==> src/rtl/key_press_classifier_if.sv <==
// key_press_classifier_if: edge strobes from the key-pin edge detector into
// the classifier, and the classified key events back to the front-panel logic.
interface key_press_classifier_if;
    logic       h2l_edge;      // one-cycle press strobe (key is active-low)
    logic       l2h_edge;      // one-cycle release strobe
    logic       short_press;   // one-cycle pulse, committed short press
    logic       long_press;    // one-cycle pulse, hold reached the long time
    logic       repeat_press;  // one-cycle auto-repeat pulse
    logic       key_held;      // debounced pressed level
    logic [7:0] press_cnt;     // committed presses, wraps 255 -> 0

    // Strobe source / event consumer side.
    modport master (
        output h2l_edge,
        output l2h_edge,
        input  short_press,
        input  long_press,
        input  repeat_press,
        input  key_held,
        input  press_cnt
    );

    // Classifier side.
    modport slave (
        input  h2l_edge,
        input  l2h_edge,
        output short_press,
        output long_press,
        output repeat_press,
        output key_held,
        output press_cnt
    );
endinterface

==> src/rtl/key_press_classifier.sv <==
// key_press_classifier: debounces key-pin edge strobes and classifies them
// into short press, long press and (optionally) auto-repeat events, with a
// debounced held level and a wrapping press counter. All outputs registered.
// Optional feature: define KEY_REPEAT_EN to build the auto-repeat generator;
// without it repeat_press is tied low and the hold counter parks in LONG_HELD.
module key_press_classifier #(
    parameter int DEBOUNCE_CYC = 1_000_000,
    parameter int LONG_CYC     = 50_000_000,
    parameter int REPEAT_CYC   = 10_000_000,
    parameter int CNT_W        = 26
) (
    input  logic                  clk,
    input  logic                  rst,
    key_press_classifier_if.slave key_if
);

    typedef enum logic [2:0] {
        ST_IDLE,
        ST_PRESS_DB,
        ST_HELD,
        ST_LONG_HELD,
        ST_RELEASE_DB
    } state_t;

    localparam longint CNT_LIMIT = longint'(1) << CNT_W;

    // Every counter terminal value must fit in CNT_W bits; a repeat period of
    // one cycle would make repeat pulses back-to-back.
    if (CNT_W < 1 || DEBOUNCE_CYC < 1 || LONG_CYC < 1 || REPEAT_CYC < 2 ||
        longint'(DEBOUNCE_CYC) >= CNT_LIMIT ||
        longint'(LONG_CYC) >= CNT_LIMIT ||
        longint'(REPEAT_CYC) >= CNT_LIMIT) begin : g_bad_params
        $error("key_press_classifier: counter parameters out of range");
    end

    localparam logic [CNT_W-1:0] DB_LAST   = CNT_W'(DEBOUNCE_CYC - 1);
    localparam logic [CNT_W-1:0] LONG_LAST = CNT_W'(LONG_CYC - 1);
`ifdef KEY_REPEAT_EN
    localparam logic [CNT_W-1:0] REPEAT_LAST = CNT_W'(REPEAT_CYC - 1);
`endif

    state_t           state_q,       state_d;
    logic [CNT_W-1:0] db_cnt_q,      db_cnt_d;
    logic [CNT_W-1:0] hold_cnt_q,    hold_cnt_d;
    logic             pend_long_q,   pend_long_d;
    logic             key_held_q,    key_held_d;
    logic             short_press_q, short_press_d;
    logic             long_press_q,  long_press_d;
    logic [7:0]       press_cnt_q,   press_cnt_d;
`ifdef KEY_REPEAT_EN
    logic             repeat_press_q, repeat_press_d;
    logic             repeat_done;
`endif

    // Strobes arriving together cancel each other in every state.
    logic press_stb;
    logic release_stb;
    logic db_done;
    logic long_done;

    assign press_stb   = key_if.h2l_edge & ~key_if.l2h_edge;
    assign release_stb = key_if.l2h_edge & ~key_if.h2l_edge;
    assign db_done     = (db_cnt_q == DB_LAST);
    assign long_done   = (hold_cnt_q == LONG_LAST);
`ifdef KEY_REPEAT_EN
    assign repeat_done = (hold_cnt_q == REPEAT_LAST);
`endif

    // Next-state, counter and event-pulse decode.
    always_comb begin
        // NOTE: every signal is given its hold/idle value first, so no branch
        // can leave one unassigned and infer a latch.
        state_d       = state_q;
        db_cnt_d      = db_cnt_q;
        hold_cnt_d    = hold_cnt_q;
        pend_long_d   = pend_long_q;
        key_held_d    = key_held_q;
        press_cnt_d   = press_cnt_q;
        short_press_d = 1'b0;
        long_press_d  = 1'b0;
`ifdef KEY_REPEAT_EN
        repeat_press_d = 1'b0;
`endif

        case (state_q)
            ST_IDLE: begin
                if (press_stb) begin
                    state_d  = ST_PRESS_DB;
                    db_cnt_d = '0;
                end
            end

            ST_PRESS_DB: begin
                db_cnt_d = db_cnt_q + 1'b1;
                // Reaching the terminal count wins over a same-cycle release.
                if (db_done) begin
                    state_d     = ST_HELD;
                    key_held_d  = 1'b1;
                    hold_cnt_d  = '0;
                    pend_long_d = 1'b0;
                end else if (release_stb) begin
                    state_d = ST_IDLE;
                end
            end

            ST_HELD: begin
                if (long_done) begin
                    state_d      = ST_LONG_HELD;
                    long_press_d = 1'b1;
                    hold_cnt_d   = '0;
                    pend_long_d  = 1'b1;
                end else if (!release_stb) begin
                    hold_cnt_d = hold_cnt_q + 1'b1;
                end
                // A release is never lost: it still opens the release
                // debounce even on the cycle the long press fires.
                if (release_stb) begin
                    state_d  = ST_RELEASE_DB;
                    db_cnt_d = '0;
                end
            end

            ST_LONG_HELD: begin
`ifdef KEY_REPEAT_EN
                if (repeat_done) begin
                    repeat_press_d = 1'b1;
                    hold_cnt_d     = '0;
                end else if (!release_stb) begin
                    hold_cnt_d = hold_cnt_q + 1'b1;
                end
`endif
                if (release_stb) begin
                    state_d  = ST_RELEASE_DB;
                    db_cnt_d = '0;
                end
            end

            ST_RELEASE_DB: begin
                // hold_cnt stays frozen so a bounce resumes the hold timing.
                db_cnt_d = db_cnt_q + 1'b1;
                if (db_done) begin
                    state_d       = ST_IDLE;
                    key_held_d    = 1'b0;
                    press_cnt_d   = press_cnt_q + 8'd1;
                    short_press_d = ~pend_long_q;
                end else if (press_stb) begin
                    state_d = pend_long_q ? ST_LONG_HELD : ST_HELD;
                end
            end

            default: begin
                state_d = ST_IDLE;
            end
        endcase
    end

    // State, counters and registered outputs with synchronous reset.
    always_ff @(posedge clk) begin
        // NOTE: sequential state uses non-blocking assignments so every flop
        // samples its _d value from before the edge.
        if (rst) begin
            state_q       <= ST_IDLE;
            db_cnt_q      <= '0;
            hold_cnt_q    <= '0;
            pend_long_q   <= 1'b0;
            key_held_q    <= 1'b0;
            short_press_q <= 1'b0;
            long_press_q  <= 1'b0;
            press_cnt_q   <= 8'd0;
`ifdef KEY_REPEAT_EN
            repeat_press_q <= 1'b0;
`endif
        end else begin
            state_q       <= state_d;
            db_cnt_q      <= db_cnt_d;
            hold_cnt_q    <= hold_cnt_d;
            pend_long_q   <= pend_long_d;
            key_held_q    <= key_held_d;
            short_press_q <= short_press_d;
            long_press_q  <= long_press_d;
            press_cnt_q   <= press_cnt_d;
`ifdef KEY_REPEAT_EN
            repeat_press_q <= repeat_press_d;
`endif
        end
    end

    assign key_if.short_press = short_press_q;
    assign key_if.long_press  = long_press_q;
    assign key_if.key_held    = key_held_q;
    assign key_if.press_cnt   = press_cnt_q;
`ifdef KEY_REPEAT_EN
    assign key_if.repeat_press = repeat_press_q;
`else
    assign key_if.repeat_press = 1'b0;
`endif

endmodule
==> src/flat_wrapper.sv <==
// flat-port wrapper written by rule: the top's interface ports become plain ports
module key_press_classifier_flat 
#(
    parameter int DEBOUNCE_CYC = 1_000_000,
    parameter int LONG_CYC     = 50_000_000,
    parameter int REPEAT_CYC   = 10_000_000,
    parameter int CNT_W        = 26
)
  (clk, rst, key_if_h2l_edge, key_if_l2h_edge, key_if_short_press, key_if_long_press, key_if_repeat_press, key_if_key_held, key_if_press_cnt);
  key_press_classifier_if key_if_i ();
  input  logic clk;
  input  logic rst;
  input wire logic [$bits(key_if_i.h2l_edge)-1:0] key_if_h2l_edge;
  input wire logic [$bits(key_if_i.l2h_edge)-1:0] key_if_l2h_edge;
  output wire logic [$bits(key_if_i.short_press)-1:0] key_if_short_press;
  output wire logic [$bits(key_if_i.long_press)-1:0] key_if_long_press;
  output wire logic [$bits(key_if_i.repeat_press)-1:0] key_if_repeat_press;
  output wire logic [$bits(key_if_i.key_held)-1:0] key_if_key_held;
  output wire logic [$bits(key_if_i.press_cnt)-1:0] key_if_press_cnt;
  assign key_if_i.h2l_edge = key_if_h2l_edge;
  assign key_if_i.l2h_edge = key_if_l2h_edge;
  assign key_if_short_press = key_if_i.short_press;
  assign key_if_long_press = key_if_i.long_press;
  assign key_if_repeat_press = key_if_i.repeat_press;
  assign key_if_key_held = key_if_i.key_held;
  assign key_if_press_cnt = key_if_i.press_cnt;
  key_press_classifier #(.DEBOUNCE_CYC(DEBOUNCE_CYC), .LONG_CYC(LONG_CYC), .REPEAT_CYC(REPEAT_CYC), .CNT_W(CNT_W)) u_core (.clk(clk), .rst(rst), .key_if(key_if_i));
endmodule
==> config.mk <==
export PLATFORM = ihp-sg13g2
export DESIGN_NAME = key_press_classifier_flat
export DESIGN_NICKNAME = d
export VERILOG_FILES = /design/src/rtl/key_press_classifier_if.sv /design/src/rtl/key_press_classifier.sv /design/src/flat_wrapper.sv
export SDC_FILE = /design/constraint.sdc
export NUM_CORES = 1
export LEC_CHECK = 0
export BUFFER_PORTS_ARGS = -buffer_cell sg13g2_buf_2
export CORE_MARGIN = 20
export CORE_UTILIZATION = 55
export CTS_BUF_LIST = sg13g2_buf_16
export DETAILED_ROUTE_END_ITERATION = 10
export HOLD_SLACK_MARGIN = 0.03
export PLACE_DENSITY_LB_ADDON = 0.1
export SYNTH_ARGS = -nofsm -noshare
export SYNTH_HDL_FRONTEND = slang
export SYNTH_SLANG_ARGS = --single-unit
==> constraint.sdc <==
create_clock -name clk -period 1.51 [get_ports clk]
set_clock_uncertainty 0.05 [all_clocks]
set_input_delay 0.302 -clock clk [delete_from_list [all_inputs] [get_ports clk]]
set_output_delay 0.302 -clock clk [all_outputs]
set_load 0.01 [all_outputs]
==> run summary, run 1 <==
status: finished with violations
failing checks: fanout limit, setup timing
TritonCTS Sinks: 67
predominant post-synthesis flop cell: dfrbpq_1
TritonRoute pass-1 iters: 4
post-route insts no fill: 638
placed instance area: 0.00818 mm^2
synthesized area: 0.00713 mm^2
Via Count: 3682
hold_buf cts: 0
share of layout cells above drive strength 1: 12.4%
placed cells: 590
fillers: 553
total gr overflow: 0
final instance area: 0.00935 mm^2
Final Hold Vio Count: 0
critical path class: reg2reg
initial antenna violation count: 0
Slew Viols, Final: 0
Metal4 wire length: 497 um
Post-synth top cells: 67 x dfrbpq_1, 60 x nor2_1, 35 x nand3_1, 29 x a21oi_1, 26 x o21ai_1
startpoint of the worst hold path: rst
Worst Max-Slew Pin Slew: 0.228 ns
synth top area cells: dfrbpq_1 46%, nor2_1 6.1%, nand3_1 4.5%, xor2_1 3.9%, a21oi_1 3.7%
worst reg-to-reg path cell count: 10
Starting DRT DRC Count: 197
RSZ-0062 raised after global routing: true
initial core utilization: 57.4%
worst min path class: in2reg
first-pass GRT wire length: 20700 um
Synth Warn #: 1
Final Power: 5.38 mW
Well Taps: 0
worst setup margin: -0.0186 ns
CTS Buf Count: 17
Arr. time, crit path: 1.57 ns
r2r endpoint: u_core.hold_cnt_q[3]$_SDFFE_PP0P_
RD Place Congestion: 0.464
Critical Path End Type: register
Final Setup Violations: 1
area delta synth->final: 31.0%
# port buffers: 14
reg2reg start: u_core.db_cnt_q[4]$_SDFFE_PP0P_
DRT Metal2 WL: 7280 um
detailed-placement wirelength estimate: 9190 um
leading area contributor after synthesis: dfrbpq_1
Seq/Total Area, Yosys: 46.0%
CTS tree: done
core area: 0.0124 mm^2
Via-to-Cell Ratio: 5.77
Metal3 wire length: 5100 um
Antenna Cells: 0
Worst EP required: 1.55 ns
Wirelength per Cell: 20.2 um
Startpoint Class: register
Post-Route WL: 12900 um
top-area cell type share of the netlist area: 46.0%
max_slew headroom: 90.9%
Critical Path Fanout Max: 8
Tot GR Track Use: 7.39%
die area: 0.0237 mm^2
drt drc: 0
Final Cycle Share: 101%
clk root buf: buf_16
max-cap check violation count: 0
worst skew pair latency: 0.21 ns
synthesized area per cell: 15.8 um^2
antenna viol nets, final: 0
vias in the first global route: 3562
pwr/cell area: 576 mW/mm^2
Site Rows: 29
Die W: 154 um
clk buf depth: 2
Final Util: 75.3%
Synth Register Bits: 67
fin crit period: 1.53 ns
Hold EP: u_core.hold_cnt_q[0]$_SDFFE_PP0P_
Max Fclk: 0.654 GHz
Final #Nets: 631
Cells on Worst Hold Path: 2
R2R Setup Slk: -0.02 ns
largest net degree at the start of global routing: 17
clock slew at reported path FFs: 0.02 ns
Ports: 16
Max H-tree Level: 4
Unique masters post-synth: 34
peak supply drop: 8.53 mV
static leakage: 251 nW
dominant cell by count in the synthesized netlist: dfrbpq_1
die height: 154 um
synthesized instance count: 451
max-fanout violation count: 1
==> through the flow <==
| stage | setup slack [ns] | hold WS [ns] | TNS (ns) |
|---|---|---|---|
| 2_1_floorplan | 0.0389 | 0.201 | 0 |
| 3_3_place_gp | -0.0593 | 0.229 | -0.591 |
| 3_5_place_dp | -0.0760 | 0.237 | -1.06 |
| 4_1_cts | -0.00821 | 0.198 | -0.0156 |
| 5_1_grt | -0.0932 | 0.202 | -1.52 |
| 6_report | -0.0186 | 0.205 | -0.0186 |
==> power breakdown <==
group,internal [mW],switching [mW]
Sequential,2.47,0.0268
Clock,1.65,0.638
Combinational,0.270,0.338
Total,4.38,1.00
==> critical path, cell delays in order (launching register included) <==
cell and delay (ns):
dfrbpq_1 0.17, and4_2 0.19, nand4_1 0.11, buf_4 0.12, nor4_2 0.21, nor3_2 0.10
buf_2 0.12, buf_8 0.09, buf_8 0.07, o21ai_1 0.09, a21oi_1 0.08
==> what timing repair did <==
action / in CTS / in global routing
pin swaps: 12 / 32
gates resized for setup: 0 / 30
setup buffers: 2 / 17
endpoints found under the hold margin: 0 / 0
setup endpoints to repair: 17 / 41
==> flip-flops by register name, indices dropped and copies added (netlist names) <==
name,cells
u_core.key_if.long_press,1
u_core.state_q,3
u_core.key_if.key_held,1
u_core.hold_cnt_q,26
u_core.db_cnt_q,26
u_core.pend_long_q,1
u_core.key_if.short_press,1
u_core.key_if.press_cnt,8
==> kinds of logic (layout without fill, tap and decap cells) <==
family                 after synthesis  count (layout)  synth area share (%)
AND/OR/NAND/NOR                    232             232                  32.0
flip-flops                          67              67                  46.0
AO/OA/AOI/OAI                       64              64                  8.65
buffers and inverters               51             172                  5.90
XOR/XNOR                            32              32                  6.51
multiplexers                         3               3                 0.763
other                                2              68                 0.204
==> cell type report <==
class	instances	area, um^2	share of cell area, %
flip-flops and latches	67	3290	35.2
clock inverters	13	70.8	0.757
multi-input cells	331	3490	37.3
clock buffers	17	771	8.25
inverters	18	98.0	1.05
tie cells	68	494	5.28
repair buffers	124	1130	12.1
==> cells in the final DEF, fill, tap and decap left out, types with 5 or more instances in the layout <==
master and count:
a21oi_1 27, and2_1 10, and3_1 6, and4_1 5
buf_1 86, buf_16 18, buf_2 27, buf_8 8
dfrbpq_1 61, dfrbpq_2 6, inv_1 31, nand2_1 24
nand3_1 35, nand3b_1 7, nand4_1 23, nor2_1 58
nor3_1 8, nor4_1 7, nor4_2 10, o21ai_1 26
or3_1 15, or4_1 8, tiehi 67, xnor2_1 13
xor2_1 19
==> layer usage <==
| layer | vias up | share of wire (%) | track usage, % |
|---|---|---|---|
| Metal1 | 1951 | - | - |
| Metal3 | 104 | 39 | 10.9 |
| Metal4 | 4 | 3.9 | 0.136 |
| Metal2 | 1623 | 56 | 19.7 |
| Metal5 | - | 0.26 | 0 |
==> how the worst max path moves through the flow <==
stage / start / slack (ns) / end / cells past startpoint
after floorplan: u_core.db_cnt_q[1]$_SDFFE_PP0P_ / 0.04 / u_core.key_if.press_cnt[4]$_SDFFE_PP0P_ / 6
after global placement: key_if_l2h_edge / -0.06 / u_core.db_cnt_q[7]$_SDFFE_PP0P_ / 9
after detailed placement: key_if_l2h_edge / -0.08 / u_core.db_cnt_q[7]$_SDFFE_PP0P_ / 9
after CTS: u_core.db_cnt_q[6]$_SDFFE_PP0P_ / -0.008 / u_core.hold_cnt_q[14]$_SDFFE_PP0P_ / 8
after global routing: u_core.db_cnt_q[13]$_SDFFE_PP0P_ / -0.09 / u_core.hold_cnt_q[3]$_SDFFE_PP0P_ / 10
final: u_core.db_cnt_q[4]$_SDFFE_PP0P_ / -0.02 / u_core.hold_cnt_q[3]$_SDFFE_PP0P_ / 10
Note: power is estimated with default switching activity, not from simulation.
==> run 2, diff against run 1 <==
--- a/config.mk
+++ b/config.mk
@@ -6,12 +6,13 @@
 export NUM_CORES = 1
 export LEC_CHECK = 0
 export BUFFER_PORTS_ARGS = -buffer_cell sg13g2_buf_2
-export CORE_MARGIN = 20
+export CORE_MARGIN = 17
 export CORE_UTILIZATION = 55
 export CTS_BUF_LIST = sg13g2_buf_16
 export DETAILED_ROUTE_END_ITERATION = 10
 export HOLD_SLACK_MARGIN = 0.03
 export PLACE_DENSITY_LB_ADDON = 0.1
+export SLEW_MARGIN = 0
 export SYNTH_ARGS = -nofsm -noshare
 export SYNTH_HDL_FRONTEND = slang
 export SYNTH_SLANG_ARGS = --single-unit
==> run summary, run 2 (synthesized netlist as in run 1, its figures left out) <==
Critical Path Fanout Max: 5
RD Place Congestion: 0.450
TritonRoute pass-1 iters: 4
Final Setup Violations: 20
worst min path class: in2reg
core area: 0.0124 mm^2
hold_buf cts: 0
area delta synth->final: 32.3%
clk buf depth: 2
Final Util: 76.0%
WP buf/inv: 2
cell family with most CP delay: simple AND/OR/NAND/NOR gates
fillers: 531
Post-Route WL: 13000 um
TNS Setup: -0.424 ns
Arr. time, crit path: 1.59 ns
Via-to-Cell Ratio: 5.87
placed instance area: 0.00815 mm^2
slowest stage delay, CP: 0.26 ns
status: finished with violations
Site Rows: 29
peak supply drop: 10.8 mV
initial antenna violation count: 0
startpoint of the worst hold path: rst
die area: 0.0219 mm^2
Metal4 wire length: 791 um
Final Cycle Share: 104%
pwr/cell area: 577 mW/mm^2
WP depth: 8
Antenna Cells: 0
static leakage: 251 nW
detailed-placement wirelength estimate: 9000 um
fin crit period: 1.57 ns
reg2reg start: u_core.hold_cnt_q[20]$_SDFFE_PP0P_
worst skew pair latency: 0.21 ns
share of layout cells above drive strength 1: 14.4%
placed cells: 586
final instance area: 0.00943 mm^2
vias in the first global route: 3620
TritonCTS Sinks: 67
DRT Metal2 WL: 7040 um
Worst Setup EP: u_core.state_q[1]$_SDFFE_PP0P_
Worst Max-Slew Pin Slew: 0.216 ns
first-pass GRT wire length: 20800 um
crit-path cells: nand4_1, or4_1, buf_1, or4_1, a221oi_1, buf_2, nand2_2, a221oi_1
die height: 148 um
max-cap check violation count: 0
Wirelength per Cell: 20.4 um
Worst Setup SP: u_core.hold_cnt_q[20]$_SDFFE_PP0P_
CTS Buf Count: 17
Final Power: 5.44 mW
clk root buf: buf_16
worst slack, placed: -0.0796 ns
clock slew at reported path FFs: 0.02 ns
Slowest-stage cell, CP: or4_1
Metal3 wire length: 5170 um
max-fanout violation count: 1
critical path class: reg2reg
r2r endpoint: u_core.state_q[1]$_SDFFE_PP0P_
# port buffers: 14
Die W: 148 um
initial core utilization: 57.4%
commonest non-fill, non-tap cell in the layout: buf_1
RSZ-0062 raised after global routing: true
drt drc: 0
post-route insts no fill: 639
worst reg-to-reg path cell count: 8
largest net degree at the start of global routing: 17
Ports: 16
max_slew headroom: 91.4%
Via Count: 3749
total gr overflow: 0
most frequent cells in the layout: 82 x buf_1, 67 x tiehi, 61 x dfrbpq_1
worst setup margin: -0.0570 ns
antenna viol nets, final: 0
Final Hold Vio Count: 0
Startpoint Class: register
Max H-tree Level: 4
failing checks: fanout limit, setup timing
Worst EP required: 1.53 ns
Final #Nets: 632
Critical Path End Type: register
Max Fclk: 0.638 GHz
Well Taps: 0
Slew Viols, Final: 0
WHS: 0.222 ns
R2R Setup Slk: -0.06 ns
Tot GR Track Use: 8.15%
Starting DRT DRC Count: 312
CTS tree: done
-- run 2: report_power, final --
group	internal [mW]	switching [mW]	total (mW)
combinational	0.288	0.357	0.644
sequential	2.47	0.0242	2.49
clock	1.65	0.657	2.30
total	4.40	1.04	5.44
-- run 2: repair_timing --
| action | 4_1_cts | 5_1_grt |
|---|---|---|
| pin swaps | 5 | 55 |
| endpoints found under the setup margin | 16 | 51 |
| gates resized for setup | 1 | 41 |
| hold endpoints to repair | 0 | 0 |
| setup buffers | 3 | 21 |
-- run 2: worst min path at each step --
stage | end | slack [ns] | cells after the start
global placement | u_core.hold_cnt_q[19]$_SDFFE_PP0P_ | 0.23 | 2
finish | u_core.hold_cnt_q[0]$_SDFFE_PP0P_ | 0.22 | 2
CTS | u_core.hold_cnt_q[0]$_SDFFE_PP0P_ | 0.21 | 2
detailed placement | u_core.key_if.short_press$_SDFF_PP0_ | 0.24 | 1
floorplan | u_core.key_if.short_press$_SDFF_PP0_ | 0.20 | 1
global route | u_core.hold_cnt_q[0]$_SDFFE_PP0P_ | 0.22 | 2
-- run 2: cell type report --
cell class              instances  area (um^2)  share of cell area, %
tie cells                      68          494                   5.23
flip-flops and latches         67         3290                   34.9
clock buffers                  17          771                   8.17
inverters                      18         98.0                   1.04
clock inverters                13         70.8                  0.750
multi-input cells             331         3530                   37.4
repair buffers                125         1180                   12.5
-- run 2: worst reg2reg max path: stages, from the launching register on --
cell and delay (ns):
dfrbpq_2 0.21, nand4_1 0.17, or4_1 0.26, buf_1 0.08, or4_1 0.20, a221oi_1 0.17
buf_2 0.12, nand2_2 0.04, a221oi_1 0.12
-- run 2: per-layer routing --
layer,global-route usage (%),share of wire [%],vias to the layer above
Metal5,0,0.092,-
Metal4,0.295,6.1,4
Metal3,11.9,40,172
Metal2,21.6,54,1630
Metal1,-,-,1943
==> run 3, diff against run 2 <==
--- a/config.mk
+++ b/config.mk
@@ -5,11 +5,11 @@
 export SDC_FILE = /design/constraint.sdc
 export NUM_CORES = 1
 export LEC_CHECK = 0
-export BUFFER_PORTS_ARGS = -buffer_cell sg13g2_buf_2
 export CORE_MARGIN = 17
 export CORE_UTILIZATION = 55
 export CTS_BUF_LIST = sg13g2_buf_16
 export DETAILED_ROUTE_END_ITERATION = 10
+export DONT_BUFFER_PORTS = 1
 export HOLD_SLACK_MARGIN = 0.03
 export PLACE_DENSITY_LB_ADDON = 0.1
 export SLEW_MARGIN = 0
==> run summary, run 3 (synthesized netlist as in run 1, its figures left out) <==
RD Place Congestion: 0.446
die height: 148 um
Via-to-Cell Ratio: 5.84
critical path class: reg2reg
worst min path class: in2reg
largest net degree at the start of global routing: 22
Post-Route WL: 13500 um
Ports: 16
Via Count: 3699
TritonRoute pass-1 iters: 4
worst slack, placed: -0.0356 ns
static leakage: 254 nW
Die W: 148 um
switching part of the total: 19.0%
Slew Viols, Final: 0
Site Rows: 29
total gr overflow: 0
Final Util: 76.1%
Net Sw Power: 1.03 mW
Tot GR Track Use: 8.74%
Max Fclk: 0.639 GHz
share of layout cells above drive strength 1: 12.8%
max-cap check violation count: 0
clk root buf: buf_16
Cells on Worst Hold Path: 1
peak supply drop: 16.1 mV
max-fanout violation count: 1
TritonCTS Sinks: 67
commonest non-fill, non-tap cell in the layout: buf_1
Clk network pwr share: 42.3%
core area: 0.0124 mm^2
Worst EP required: 1.53 ns
Startpoint Class: register
max_slew headroom: 91.0%
Worst Max-Slew Pin Slew: 0.226 ns
detailed-placement wirelength estimate: 9470 um
Final Hold Vio Count: 0
Wirelength per Cell: 21.4 um
TNS Setup: -0.0634 ns
# port buffers: 0
status: finished with violations
first-pass GRT wire length: 22000 um
clock slew at reported path FFs: 0.02 ns
CTS Buf Count: 17
Arr. time, crit path: 1.58 ns
clk buf depth: 2
worst skew pair latency: 0.22 ns
Max H-tree Level: 4
failing checks: fanout limit, setup timing
initial core utilization: 57.4%
worst reg-to-reg path cell count: 8
vias in the first global route: 3606
Final #Nets: 626
die area: 0.0219 mm^2
drt drc: 0
pwr/cell area: 576 mW/mm^2
Well Taps: 0
Final Cycle Share: 104%
worst setup margin: -0.0551 ns
fin crit period: 1.57 ns
Antenna Cells: 0
RSZ-0062 raised after global routing: true
sequential power share: 45.9%
Starting DRT DRC Count: 345
area delta synth->final: 32.4%
antenna viol nets, final: 0
Final Setup Violations: 3
initial antenna violation count: 0
Final Power: 5.44 mW
Logic pwr share: 11.8%
Power Internal: 4.41 mW
Critical Path End Type: register
Critical Path Fanout Max: 5
CTS tree: done
most frequent cells in the layout: 87 x buf_1, 67 x tiehi, 63 x dfrbpq_1
run 3: changes by cell type in the layout (fill, tap and decap cells not counted), moves of 4 or more:
cell / change
a21oi_1: +4
a21oi_2: -4
buf_1: +5
buf_2: -18
buf_8: +7
run 3: area by class of cell:
| class | count | area (um^2) |
|---|---|---|
| Clock buffer | 17 | 771 |
| Clock inverter | 13 | 70.8 |
| Fill cell | 523 | 2970 |
| Inverter | 18 | 99.8 |
| Multi-Input combinational cell | 331 | 3530 |
| Sequential cell | 67 | 3290 |
| Tie cell | 68 | 494 |
| Timing Repair Buffer | 119 | 1180 |
run 3: path summary, 6_finish.rpt:
check,from,to,slack [ns]
worst min-delay path,rst,u_core.state_q[0]$_SDFFE_PP0P_,0.09
worst max-delay path,u_core.db_cnt_q[15]$_SDFFE_PP0P_,u_core.state_q[1]$_SDFFE_PP0P_,-0.06
worst max register to register,u_core.db_cnt_q[15]$_SDFFE_PP0P_,u_core.state_q[1]$_SDFFE_PP0P_,-0.06
worst min register to register,u_core.pend_long_q$_SDFFE_PP0P_,u_core.key_if.short_press$_SDFF_PP0_,0.24
run 3: timing repair:
action,CTS,global route
gates cloned,0,0
setup endpoints to repair,19,54
resized for setup,7,46
pin swaps,9,52
setup buffers,6,22
hold buffers,0,0
run 3: stage by stage:
stage                     std cells  hold slack, ns  instance area (um^2)
after CTS                       612          0.0985                  8990
final                           633          0.0939                  9440
after detailed placement        577           0.232                  8080
after global placement          577           0.226                  8080
after global routing            633          0.0762                  9440
after floorplan                 517           0.201                  7620
run 3: worst max-delay path, stage by stage (launching register included):
cell	delay (ns)
dfrbpq_1	0.19
buf_2	0.12
nor4_2	0.16
nand2_1	0.11
or4_1	0.27
a221oi_1	0.19
buf_2	0.14
nand2_1	0.06
a221oi_1	0.14
run 3: power groups by stage:
stage	registers [mW]	logic [mW]	clock network, mW
2_1_floorplan	2.50	0.367	0
3_3_place_gp	2.51	0.491	0
3_5_place_dp	2.51	0.509	0
4_1_cts	2.49	0.529	2.33
5_1_grt	2.50	0.699	2.41
6_report	2.50	0.642	2.30
run 3: metal layers:
| layer | up-vias | GRT usage [%] | wire [um] |
|---|---|---|---|
| Metal1 | 1940 | - | - |
| Metal2 | 1655 | 24.2 | 7850 |
| Metal3 | 104 | 12.1 | 5100 |
| Metal4 | 0 | 0.126 | 595 |
| Metal5 | - | 0 | 0 |
